[src/rtl/serial_to_parallel_rx.sv]
// Serial lane receiver: hunts for the idle comma to find byte alignment, locks after
// LOCK_COUNT aligned commas, then delivers recovered bytes with a valid flag.
module serial_to_parallel_rx #(
    parameter logic [7:0] COMMA      = 8'hBC,
    parameter int         LOCK_COUNT = 4
) (
    input  logic       clk,
    input  logic       reset,
    input  logic       data_in,
    output logic [7:0] data_out,
    output logic       valid_out,
    output logic       data_stb,
    output logic       active
);

    typedef enum logic [1:0] {
        SEARCH  = 2'd0,
        LOCKING = 2'd1,
        ACTIVE  = 2'd2
    } state_t;

    localparam logic [3:0] LOCK_TARGET = 4'(LOCK_COUNT);

    state_t     state_q, state_d;
    logic [7:0] sr_q, sr_d;
    logic [2:0] bit_cnt_q, bit_cnt_d;
    logic [3:0] bc_cnt_q, bc_cnt_d;
    logic [7:0] data_q, data_d;
    logic       valid_q, valid_d;
    logic       stb_q, stb_d;

    logic boundary;
    logic is_comma;

    assign boundary = (bit_cnt_q == 3'd0);
    assign is_comma = (sr_q == COMMA);

    always_ff @(posedge clk or negedge reset) begin
        if (!reset) begin
            state_q   <= SEARCH;
            sr_q      <= 8'h00;
            bit_cnt_q <= 3'd0;
            bc_cnt_q  <= 4'd0;
            data_q    <= 8'h00;
            valid_q   <= 1'b0;
            stb_q     <= 1'b0;
        end else begin
            state_q   <= state_d;
            sr_q      <= sr_d;
            bit_cnt_q <= bit_cnt_d;
            bc_cnt_q  <= bc_cnt_d;
            data_q    <= data_d;
            valid_q   <= valid_d;
            stb_q     <= stb_d;
        end
    end

    always_comb begin
        sr_d      = {sr_q[6:0], data_in};
        bit_cnt_d = bit_cnt_q + 3'd1;
        bc_cnt_d  = bc_cnt_q;
        state_d   = state_q;
        data_d    = data_q;
        valid_d   = valid_q;
        stb_d     = 1'b0;

        case (state_q)
            SEARCH: begin
                // bit_cnt=1 here puts the next boundary exactly one byte after this comma
                if (is_comma) begin
                    bc_cnt_d  = 4'd1;
                    bit_cnt_d = 3'd1;
                    state_d   = (LOCK_TARGET == 4'd1) ? ACTIVE : LOCKING;
                end
            end
            LOCKING: begin
                if (boundary) begin
                    if (is_comma) begin
                        bc_cnt_d = bc_cnt_q + 4'd1;
                        if ((bc_cnt_q + 4'd1) == LOCK_TARGET) begin
                            state_d = ACTIVE;
                        end
                    end else begin
                        bc_cnt_d = 4'd0;
                        state_d  = SEARCH;
                    end
                end
            end
            ACTIVE: begin
                if (boundary) begin
                    data_d  = sr_q;
                    valid_d = !is_comma;
                    stb_d   = 1'b1;
                end
            end
            default: state_d = SEARCH;
        endcase
    end

    assign data_out  = data_q;
    assign valid_out = valid_q;
    assign data_stb  = stb_q;
    assign active    = (state_q == ACTIVE);

endmodule

[config.mk]
export PLATFORM = asap7
export DESIGN_NAME = serial_to_parallel_rx
export DESIGN_NICKNAME = d
export VERILOG_FILES = /design/src/rtl/serial_to_parallel_rx.sv
export SDC_FILE = /design/constraint.sdc
export NUM_CORES = 1
export LEC_CHECK = 0
export ABC_CLOCK_PERIOD_IN_PS = 365
export BUFFER_PORTS_ARGS = -buffer_cell BUFx2_ASAP7_75t_R
export CORE_AREA = 1.5 1.5 7.6 7.8
export CORNER = TC
export CTS_BUF_LIST = BUFx8_ASAP7_75t_R
export DETAILED_ROUTE_END_ITERATION = 10
export DIE_AREA = 0 0 9.1 9.3
export GPL_TIMING_DRIVEN = 0
export PLACE_DENSITY = 0.7
export SETUP_SLACK_MARGIN = 40.0
export SKIP_LAST_GASP = 1
export SLEW_MARGIN = 20
export SYNTH_ARGS = -nofsm -noshare
export SYNTH_HDL_FRONTEND = slang
export SYNTH_SLANG_ARGS = --single-unit
[constraint.sdc]
# times in ps, capacitances in fF
create_clock -name clk -period 365 [get_ports clk]
set_input_delay 0 -clock clk [delete_from_list [all_inputs] [get_ports clk]]
set_output_delay 0 -clock clk [all_outputs]
set_load 3 [all_outputs]
==> results of run 1 <==
[layout make-up]
cell class,count,share of cell area
buffer,2,0.0131
clock buffer,3,0.0236
clock inverter,1,0.00393
inverter,23,0.0531
multi-input combinational,59,0.277
sequential,27,0.460
tap,44,0.0577
tie,27,0.0531
timing repair buffer,18,0.0590
[metal layers]
metal / global-route usage / share of wire / up-vias
M2: 0.0938 / 0.41 / 631
M3: 0.0816 / 0.48 / 42
M4: 0.0120 / 0.071 / 10
M5: 0.0163 / 0.030 / 0
M1: - / - / 436
M7: 0 / 0 / -
M6: 0 / 0 / 0
[final timing paths]
check	startpoint	endpoint	slack, ps	cells past startpoint
setup / recovery	sr_q[2]$_DFF_PN0_	bc_cnt_q[1]$_DFFE_PN0P_	123	5
hold / removal	reset	data_out[0]$_DFFE_PN0P_	-2	3
setup reg to reg	sr_q[2]$_DFF_PN0_	bc_cnt_q[1]$_DFFE_PN0P_	123	5
hold reg to reg	sr_q[6]$_DFF_PN0_	sr_q[7]$_DFF_PN0_	59	1
max in group asynchronous	reset	data_out[1]$_DFFE_PN0P_	337	3
min in group clk	data_in	sr_q[0]$_DFF_PN0_	2	4
[stage by stage]
stage                     area (um^2)  utilization
after floorplan                  19.0            -
after global placement           21.3        0.592
after CTS                        22.2        0.619
after detailed placement         21.3        0.592
final                            22.2        0.619
after global routing             22.2        0.619
[sequential cells by signal, indices dropped and copies added (netlist names)]
name / count
bc_cnt_q: 4
bit_cnt_q: 3
data_out: 8
data_stb: 1
sr_q: 8
state_q: 2
valid_out: 1
[cell usage in the layout, fill, tap and decap left out, types with 4 or more instances in the layout]
cell,instances
AOI21x1,4
BUFx2,18
DFFASRHQNx1,27
INVx1,16
NAND2x1,13
OA21x2,9
OR2x2,5
TIEHIx1,27
[logic make-up after synthesis]
group	share of synthesized area
AND/OR/NAND/NOR	0.188
flip-flops	0.572
buffers and inverters	0.0822
AO/OA/AOI/OAI	0.147
XOR/XNOR	0.00896
other	0.00244
[power groups by stage]
stage | clock network, W | logic, W | registers [W]
floorplan | 0 | 0.0000189 | 0.0000800
global placement | 0 | 0.0000216 | 0.0000809
detailed placement | 0 | 0.0000222 | 0.0000812
CTS | 0.0000584 | 0.0000232 | 0.0000795
global route | 0.0000607 | 0.0000246 | 0.0000803
finish | 0.0000580 | 0.0000232 | 0.0000793
[worst register-to-register path, stage delays in order (launching register included)]
cell         delay [ps]
DFFASRHQNx1          78
INVx4                14
AND4x1               39
AND4x2               44
AO33x2               32
AO21x2               17
==> reports/qor.csv, run 1 <==
metric;value;unit
start_util;0.498;
pwr-share-seq;0.494;
postSynthCellCount;112;
drt_wl_total;268;um
peakVddDrop;0.00296;V
grt_usage;0.0417;
area_delta_synth_final;24.3;%
timing.hold.ws;-2.09;ps
fmax;4140;MHz
clockBufferDepth;2;
drt_iter0_markers;41;
p_comb_frac;0.145;
drt_pass1_iterations;2;
drtAntennaViolNets;0;
drc;0;
numPortBuffers;13;
final_layout_size_suffix_gt1_frac;0.344;
grt_max_degree;28;
final_cells;204;
yosysMostFrequentCell;DFFASRHQNx1;
seqCellArea;10.2;um^2
crit_path_start_kind;flop;
cp-end-kind;flop;
status;complete, but fails checks;
clock_sinks;27;
dpl.cell_count;195;
finalPower;0.000161;W
dieArea;84.6;um^2
htree_levels;1;
p_int;0.000110;W
critPathRequiredTime;395;ps
syn_area;17.9;um^2
critPathMaxFanout;3;
synth_ff_type;DFFASRHQNx1;
critPathMaxStageDelay;78;ps
crit_family;simple AND/OR/NAND/NOR gates;
rows;22;
n_antenna_cell;0;
ys_top_cells_by_area;DFFASRHQNx1 57%, NAND2x1 6.4%, OA21x2 5.1%;
wl_per_cell;1.31;um
wl_m4;19;um
switching_share;0.317;
yosysUniqueCellTypes;29;
yosysWarnings;1;
hold_path_class;primary input to asynchronous set/reset pin;
clkTransAtPathRegs;20;ps
async_flop_share;1.00;
die_x;9.10;um
pre_cts_slack;128;ps
path_buf_inv;1;
cp.arrival;272;ps
root_buffer;BUFx8;
rsz0062_at_grt;no;
power.density;7210;nW/um^2
clkPwrFrac;0.361;
yosys.area.top_type_share;0.572;
p_sw;0.0000509;W
clk_latency;48;ps
overflow;0;
nets;164;
cts.hold.buffers_added;5;
cts_tree;built;
synth_top_area_cell;DFFASRHQNx1;
die_h;9.30;um
multi_input_area;6.15;um^2
top_level_ports;14;
cts_setup_buffers;0;
cts_made_buffers;3;
maxCapViolations;0;
p_leak;15.9;nW
ys_seq_elements;27;
via_count;1119;
grt_pass1_wl;456;um
place_hpwl;205;um
fin_setup_tns;0;ps
worstSetupPathType;flop to flop;
fillers;195;
crit_slowest_cell;DFFASRHQNx1;
max-slew-margin-rel;0.637;
crit_chain;INVx4, AND4x1, AND4x2, AO33x2, AO21x2;
layout_min_cycle_time;242;ps
setup_viol;0;
viasPerCell;5.49;
slew_viol_final;0;
avgSynthCellArea;0.160;um^2
post_cts_resized;0;
core_region_area;35.9;um^2
wl_m3;129;um
synth_common_cells;27 x DFFASRHQNx1, 16 x INVx1, 13 x NAND2x1;
wirelength_m2;111;um
finClkSkew;3.42;ps
setup_ws;123;ps
place.gp.congestion;0.489;
grt_pass1_vias;1066;
fin_crit_sh;0.662;
max_slew.worst_pin.slew;116;ps
final_hold_viol_count;4;
violations;negative hold slack;
synth.yosys.seq_area_share;0.572;
Power figures use the tool's default switching activity.
==> run 2, diff against run 1 <==
--- a/config.mk
+++ b/config.mk
@@ -5,15 +5,16 @@
 export SDC_FILE = /design/constraint.sdc
 export NUM_CORES = 1
 export LEC_CHECK = 0
-export ABC_CLOCK_PERIOD_IN_PS = 365
+export ABC_AREA = 1
+export ABC_CLOCK_PERIOD_IN_PS = 240
 export BUFFER_PORTS_ARGS = -buffer_cell BUFx2_ASAP7_75t_R
-export CORE_AREA = 1.5 1.5 7.6 7.8
+export CORE_AREA = 1.5 1.5 8 8.2
 export CORNER = TC
 export CTS_BUF_LIST = BUFx8_ASAP7_75t_R
 export DETAILED_ROUTE_END_ITERATION = 10
-export DIE_AREA = 0 0 9.1 9.3
+export DIE_AREA = 0 0 9.5 9.7
 export GPL_TIMING_DRIVEN = 0
-export PLACE_DENSITY = 0.7
+export PLACE_DENSITY = 0.68
 export SETUP_SLACK_MARGIN = 40.0
 export SKIP_LAST_GASP = 1
 export SLEW_MARGIN = 20
==> constraint.sdc (replaced) <==
# times in ps, capacitances in fF
create_clock -name clk -period 240 [get_ports clk]
set_input_delay 0 -clock clk [delete_from_list [all_inputs] [get_ports clk]]
set_output_delay 0 -clock clk [all_outputs]
set_load 3 [all_outputs]
==> run 2 against run 1 <==
Compared with the run above:
- the run now ends clean
- global-route usage is 0.21 points higher
- cell count is 20% higher
- synthesized area is 11% higher
- first-iteration DRC count is 51% lower
- maximum frequency is 10% higher
- register-to-register slack worse by 100 ps
- critical path type unchanged
- highest routed layer unchanged
==> reports/qor.csv, run 2 <==
metric;value;unit;change
root_buffer;BUFx8;;
yosysUniqueCellTypes;23;;-21%
crit_path_start_kind;flop;;
peakVddDrop;0.00313;V;+5.5%
syn_area;19.9;um^2;+11%
design_area;26.5;um^2;+19%
cp-end-kind;flop;;
cp.arrival;250;ps;-21 ps
final_cell_mix;27 x DFFASRHQNx1, 27 x TIEHIx1, 20 x INVx1;;
yosysMostFrequentCell;DFFASRHQNx1;;
place_hpwl;211;um;+2.6%
power.density;10400;nW/um^2;+44%
ys_top_cells_by_area;DFFASRHQNx1 51%, NOR2x1 7.0%, NAND2x1 6.1%;;
maxCapViolations;0;;unchanged
grt_max_degree;28;;unchanged
finClkSkew;2.24;ps;-1.18 ps
viasPerCell;5.10;;-7.0%
n_antenna_cell;0;;unchanged
drt_wl_total;318;um;+19%
timing.rr.end;bc_cnt_q[0]$_DFFE_PN0P_;;
critPathRequiredTime;272;ps;-123 ps
nets;200;;+22%
fmax;4570;MHz;+10%
final_layout_size_suffix_gt1_frac;0.347;;+0.00319
die_h;9.70;um;+4.3%
start_util;0.475;;-0.0237
postSynthCellCount;130;;+16%
synth.yosys.seq_area_share;0.514;;-0.0581
final_hold_viol_count;0;;-4
core_region_area;42.0;um^2;+17%
reg2regPathDepth;6;;+1
clock_sinks;27;;unchanged
dieArea;92.2;um^2;+8.9%
cts_tree;built;;
max_slew.worst_pin.slew;118;ps;+1.71 ps
yosys.area.top_type_share;0.514;;-0.0581
htree_levels;1;;unchanged
drc;0;;unchanged
clockBufferDepth;2;;unchanged
numPortBuffers;13;;unchanged
fin_setup_tns;0;ps;unchanged
status;finished clean;;
synth_top_area_cell;DFFASRHQNx1;;
layout_min_cycle_time;219;ps;-22.9 ps
synth_ff_type;DFFASRHQNx1;;
p_leak;22.7;nW;+43%
critPathMaxFanout;8;;+5
drt_pass1_iterations;3;;+1
grt_pass1_vias;1207;;+13%
clk_latency;47;ps;about the same
setup_viol;0;;unchanged
top_level_ports;14;;unchanged
area_delta_synth_final;32.8;%;
overflow;0;;unchanged
yosysWarnings;1;;unchanged
place.gp.congestion;0.484;;-0.86%
async_flop_share;1.00;;unchanged
grt_pass1_wl;523;um;+15%
rows;24;;+9.1%
clkTransAtPathRegs;19;ps;-2 ps
ys_seq_elements;27;;unchanged
rsz0062_at_grt;yes;;
drt_iter0_markers;20;;-51%
die_x;9.50;um;+4.4%
finalPower;0.000275;W;+71%
fin_crit_sh;0.911;;+0.249
drtAntennaViolNets;0;;unchanged
wl_per_cell;1.30;um;-0.80%
reg2reg_slack;21;ps;-102 ps
synth_common_cells;27 x DFFASRHQNx1, 21 x INVx1, 16 x NOR2x1;;
max-slew-margin-rel;0.632;;-0.00535
cts_made_buffers;3;;unchanged
dpl_cell_area;23.4;um^2;+10%
slew_viol_final;0;;unchanged
timing.rr.start;state_q[1]$_DFFE_PN0P_;;
via_count;1245;;+11%
worstSetupPathType;flop to flop;;
avgSynthCellArea;0.153;um^2;-4.1%
hold_path_class;primary input to asynchronous set/reset pin;;
grt_usage;0.0438;;+0.00207
## run 2: changes by cell type after synthesis, sizes merged, moves of 2 or more
cell    previous run  this run
NOR2               2        21
AO21               2        11
OA21               9         1
AND4               5         0
OAI21              1         6
OR2                5         0
INV               23        27
NAND2             13        17
AOI211             3         0
OR4                3         0
XOR2               0         3
AND2               2         4
OR3                2         0
## run 2: cells by family (layout without fill, tap and decap cells)
kind of cell,after synthesis,in the layout,synth area share
flops,27,27,0.514
compound gates,22,22,0.118
simple gates,47,47,0.240
buf+inv,29,69,0.0944
xor+xnor,4,4,0.0322
other cells,1,27,0.00219
## run 2: repair_timing
action / CTS / global route
resized for setup: 8 / 2
hold buffers: 5 / 0
setup buffers: 13 / 3
cloned: 2 / 0
pin swaps: 1 / 7
setup endpoints to repair: 18 / 18
endpoints found under the hold margin: 28 / 0
## run 2: critical path, cell delays in order (launching register included)
cell	delay, ps
DFFASRHQNx1	71
BUFx6f	26
AND2x2	29
AOI21x1	17
BUFx6f	24
NAND2x1	11
OA21x2	24
## run 2: cell type report
class / instances / area [um^2]
Multi-Input combinational cell: 73 / 7.83
Clock buffer: 3 / 0.525
Timing Repair Buffer: 36 / 3.34
Inverter: 27 / 1.37
Fill cell: 204 / 15.5
Buffer: 2 / 0.525
Tie cell: 27 / 1.18
Sequential cell: 27 / 10.2
Tap cell: 48 / 1.40
Clock inverter: 1 / 0.0583
## run 2: per-layer routing
layer	GRT usage	up-vias	routed length, um
M1	-	492	-
M5	0.0124	0	5
M6	0	0	0
M4	0.0139	10	21
M2	0.103	691	133
M7	0	-	0
M3	0.0839	52	157
## run 2: how the worst max path moves through the flow
stage                                 startpoint  slack (ps)  cells past startpoint                       to
after floorplan           state_q[1]$_DFFE_PN0P_           4                      7  bc_cnt_q[1]$_DFFE_PN0P_
after global placement    state_q[1]$_DFFE_PN0P_          -5                      6  bc_cnt_q[0]$_DFFE_PN0P_
after detailed placement  state_q[1]$_DFFE_PN0P_          -8                      7  bc_cnt_q[2]$_DFFE_PN0P_
after CTS                      sr_q[6]$_DFF_PN0_          22                      8  bc_cnt_q[0]$_DFFE_PN0P_
after global routing           sr_q[6]$_DFF_PN0_          16                      8  bc_cnt_q[0]$_DFFE_PN0P_
final                     state_q[1]$_DFFE_PN0P_          21                      6  bc_cnt_q[0]$_DFFE_PN0P_
## run 2: through the flow
step                hold slack (ps)  cells  setup slack (ps)   util
floorplan                     -21.2    156              3.99      -
global placement               5.47    217             -5.05  0.558
detailed placement             5.73    217             -7.79  0.558
CTS                            3.66    241              22.0  0.622
global route                   4.23    244              15.8  0.630
finish                         1.05    244              21.3  0.630
## run 2: report_power, final
part           switching [W]  internal, W
Combinational      0.0000313    0.0000378
Clock              0.0000418    0.0000439
Sequential         0.0000140     0.000106
==> run 3, diff against run 2 <==
--- a/config.mk
+++ b/config.mk
@@ -6,8 +6,8 @@
 export NUM_CORES = 1
 export LEC_CHECK = 0
 export ABC_AREA = 1
-export ABC_CLOCK_PERIOD_IN_PS = 240
-export BUFFER_PORTS_ARGS = -buffer_cell BUFx2_ASAP7_75t_R
+export ABC_CLOCK_PERIOD_IN_PS = 230
+export BUFFER_PORTS_ARGS = -buffer_cell BUFx4_ASAP7_75t_R
 export CORE_AREA = 1.5 1.5 8 8.2
 export CORNER = TC
 export CTS_BUF_LIST = BUFx8_ASAP7_75t_R
==> constraint.sdc (replaced) <==
# times in ps, capacitances in fF
create_clock -name clk -period 230 [get_ports clk]
set_input_delay 0 -clock clk [delete_from_list [all_inputs] [get_ports clk]]
set_output_delay 0 -clock clk [all_outputs]
set_load 3 [all_outputs]
==> run 3 against run 2 <==
Compared with the run above:
- routed wire length shrank 0.63%
- largest cell class unchanged
- highest routed layer unchanged
- sequential power is 5% higher
- clock power increased by 8.1%
- critical path type unchanged
==> reports/qor.csv, run 3 (synthesis results as in run 2) <==
metric;value;unit;change
fillers;208;;+2.0%
core_region_area;42.0;um^2;unchanged
final_layout_size_suffix_gt1_frac;0.375;;+0.0281
slew_viol_final;0;;unchanged
setup_ws;7.17;ps;-14.1 ps
cp-end-kind;flop;;
final_cell_mix;27 x DFFASRHQNx1, 27 x TIEHIx1, 21 x INVx1;;
clock_sinks;27;;unchanged
grt_usage;0.0445;;+0.000717
fin_crit_sh;0.969;;+0.0577
critPathRequiredTime;262;ps;-10 ps
drt_pass1_iterations;2;;-1
status;finished clean;;
viasPerCell;5.01;;-1.8%
crit_chain;INVx3, NOR2x2, INVx3, NOR2x1, AOI21x1, OA21x2;;
root_buffer;BUFx8;;
place.gp.congestion;0.485;;+0.17%
area_delta_synth_final;37.8;%;
grt_pass1_vias;1231;;+2.0%
setup_viol;0;;unchanged
clk_latency;47;ps;about the same
crit_slowest_cell;DFFASRHQNx1;;
critPathMaxFanout;8;;unchanged
max_slew.worst_pin.slew;119;ps;+1.37 ps
layout_min_cycle_time;223;ps;+4.15 ps
clkTransAtPathRegs;20;ps;about the same
cts_tree;built;;
final_util;0.654;;+0.0240
grt_pass1_wl;534;um;+2.1%
maxCapViolations;0;;unchanged
drtAntennaViolNets;0;;unchanged
drt_iter0_markers;17;;-15%
critPathMaxStageDelay;77;ps;+6 ps
cp.arrival;255;ps;+5 ps
cts_made_buffers;3;;unchanged
drc;0;;unchanged
n_antenna_cell;0;;unchanged
clockBufferDepth;2;;unchanged
rows;24;;unchanged
nets;204;;+2.0%
peakVddDrop;0.00296;V;-5.4%
crit_path_start_kind;flop;;
die_h;9.70;um;unchanged
finClkSkew;2.89;ps;+0.647 ps
via_count;1242;;-0.24%
max-slew-margin-rel;0.627;;-0.00427
dieArea;92.2;um^2;unchanged
start_util;0.475;;unchanged
grt_max_degree;28;;unchanged
final_hold_viol_count;0;;unchanged
hold_path_class;primary input to asynchronous set/reset pin;;
die_x;9.50;um;unchanged
drt_wl_total;316;um;-0.63%
fmax;4490;MHz;-1.9%
overflow;0;;unchanged
rsz0062_at_grt;yes;;
crit_top_cell;INVx3;;
worstSetupPathType;flop to flop;;
htree_levels;1;;unchanged
place_hpwl;218;um;+3.4%
pre_cts_slack;-19.2;ps;-11.4 ps
p_leak;25.0;nW;+10%
wl_per_cell;1.27;um;-2.2%
power.density;10500;nW/um^2;+0.68%
top_level_ports;14;;unchanged
numPortBuffers;13;;unchanged
## run 3: metrics by stage
| stage | instance area (um^2) | setup TNS, ps | hold WS (ps) | cells | power, W |
|---|---|---|---|---|---|
| after floorplan | 21.1 | -23.2 | -21.2 | 156 | 0.000176 |
| after global placement | 23.9 | -60.1 | 12.6 | 217 | 0.000182 |
| after detailed placement | 23.9 | -74.6 | 12.8 | 217 | 0.000184 |
| after CTS | 27.2 | 0 | 8.34 | 245 | 0.000287 |
| after global routing | 27.5 | 0 | 9.57 | 248 | 0.000296 |
| final | 27.5 | 0 | 5.30 | 248 | 0.000287 |
## run 3: what timing repair did
item / CTS / global route
setup buffers: 17 / 3
setup endpoints to repair: 19 / 19
pin swaps: 12 / 4
hold buffers: 5 / 0
cloned: 2 / 0
endpoints found under the hold margin: 28 / 0
resized for setup: 12 / 1
## run 3: power breakdown
part           switching, W  total (W)  leakage, nW  internal, W
combinational     0.0000318  0.0000688         19.9    0.0000370
sequential        0.0000154   0.000126         4.30     0.000110
clock             0.0000457  0.0000926        0.819    0.0000468
## run 3: area by class of cell
cell class	count	area, um^2	area share
Buffer	2	0.525	0.0191
Inverter	27	1.36	0.0494
Tie cell	27	1.18	0.0430
Clock inverter	1	0.0875	0.00318
Tap cell	48	1.40	0.0510
Timing Repair Buffer	40	4.10	0.149
Clock buffer	3	0.525	0.0191
Sequential cell	27	10.2	0.373
Multi-Input combinational cell	73	8.06	0.294
## run 3: worst paths after layout
kind / startpoint / to / slack (ps) / cells past startpoint
max: state_q[1]$_DFFE_PN0P_ / bc_cnt_q[0]$_DFFE_PN0P_ / 7 / 6
min: reset / data_stb$_DFF_PN0_ / 5 / 3
max reg2reg: state_q[1]$_DFFE_PN0P_ / bc_cnt_q[0]$_DFFE_PN0P_ / 7 / 6
min reg2reg: sr_q[2]$_DFF_PN0_ / sr_q[3]$_DFF_PN0_ / 58 / 1
max in group asynchronous: reset / state_q[0]$_DFFE_PN0P_ / 197 / 3
min in group clk: data_in / sr_q[0]$_DFF_PN0_ / 10 / 4
## run 3: critical path, delay by kind of cell (launching register included)
| kind | cells | cell delay [ps] |
|---|---|---|
| flip-flops | 1 | 77 |
| AND/OR/NAND/NOR | 2 | 26 |
| buffers and inverters | 2 | 29 |
| AO/OA/AOI/OAI | 2 | 74 |
## run 3: routing by layer
metal,vias to the layer above,track usage,part of all wire,routed length [um]
M2,679,0.0921,0.37,118
M5,0,0.0164,0.022,7
M4,9,0.0139,0.070,22
M3,54,0.0931,0.53,167
M6,0,0,0,0
M1,500,-,-,-
M7,-,0,0,0
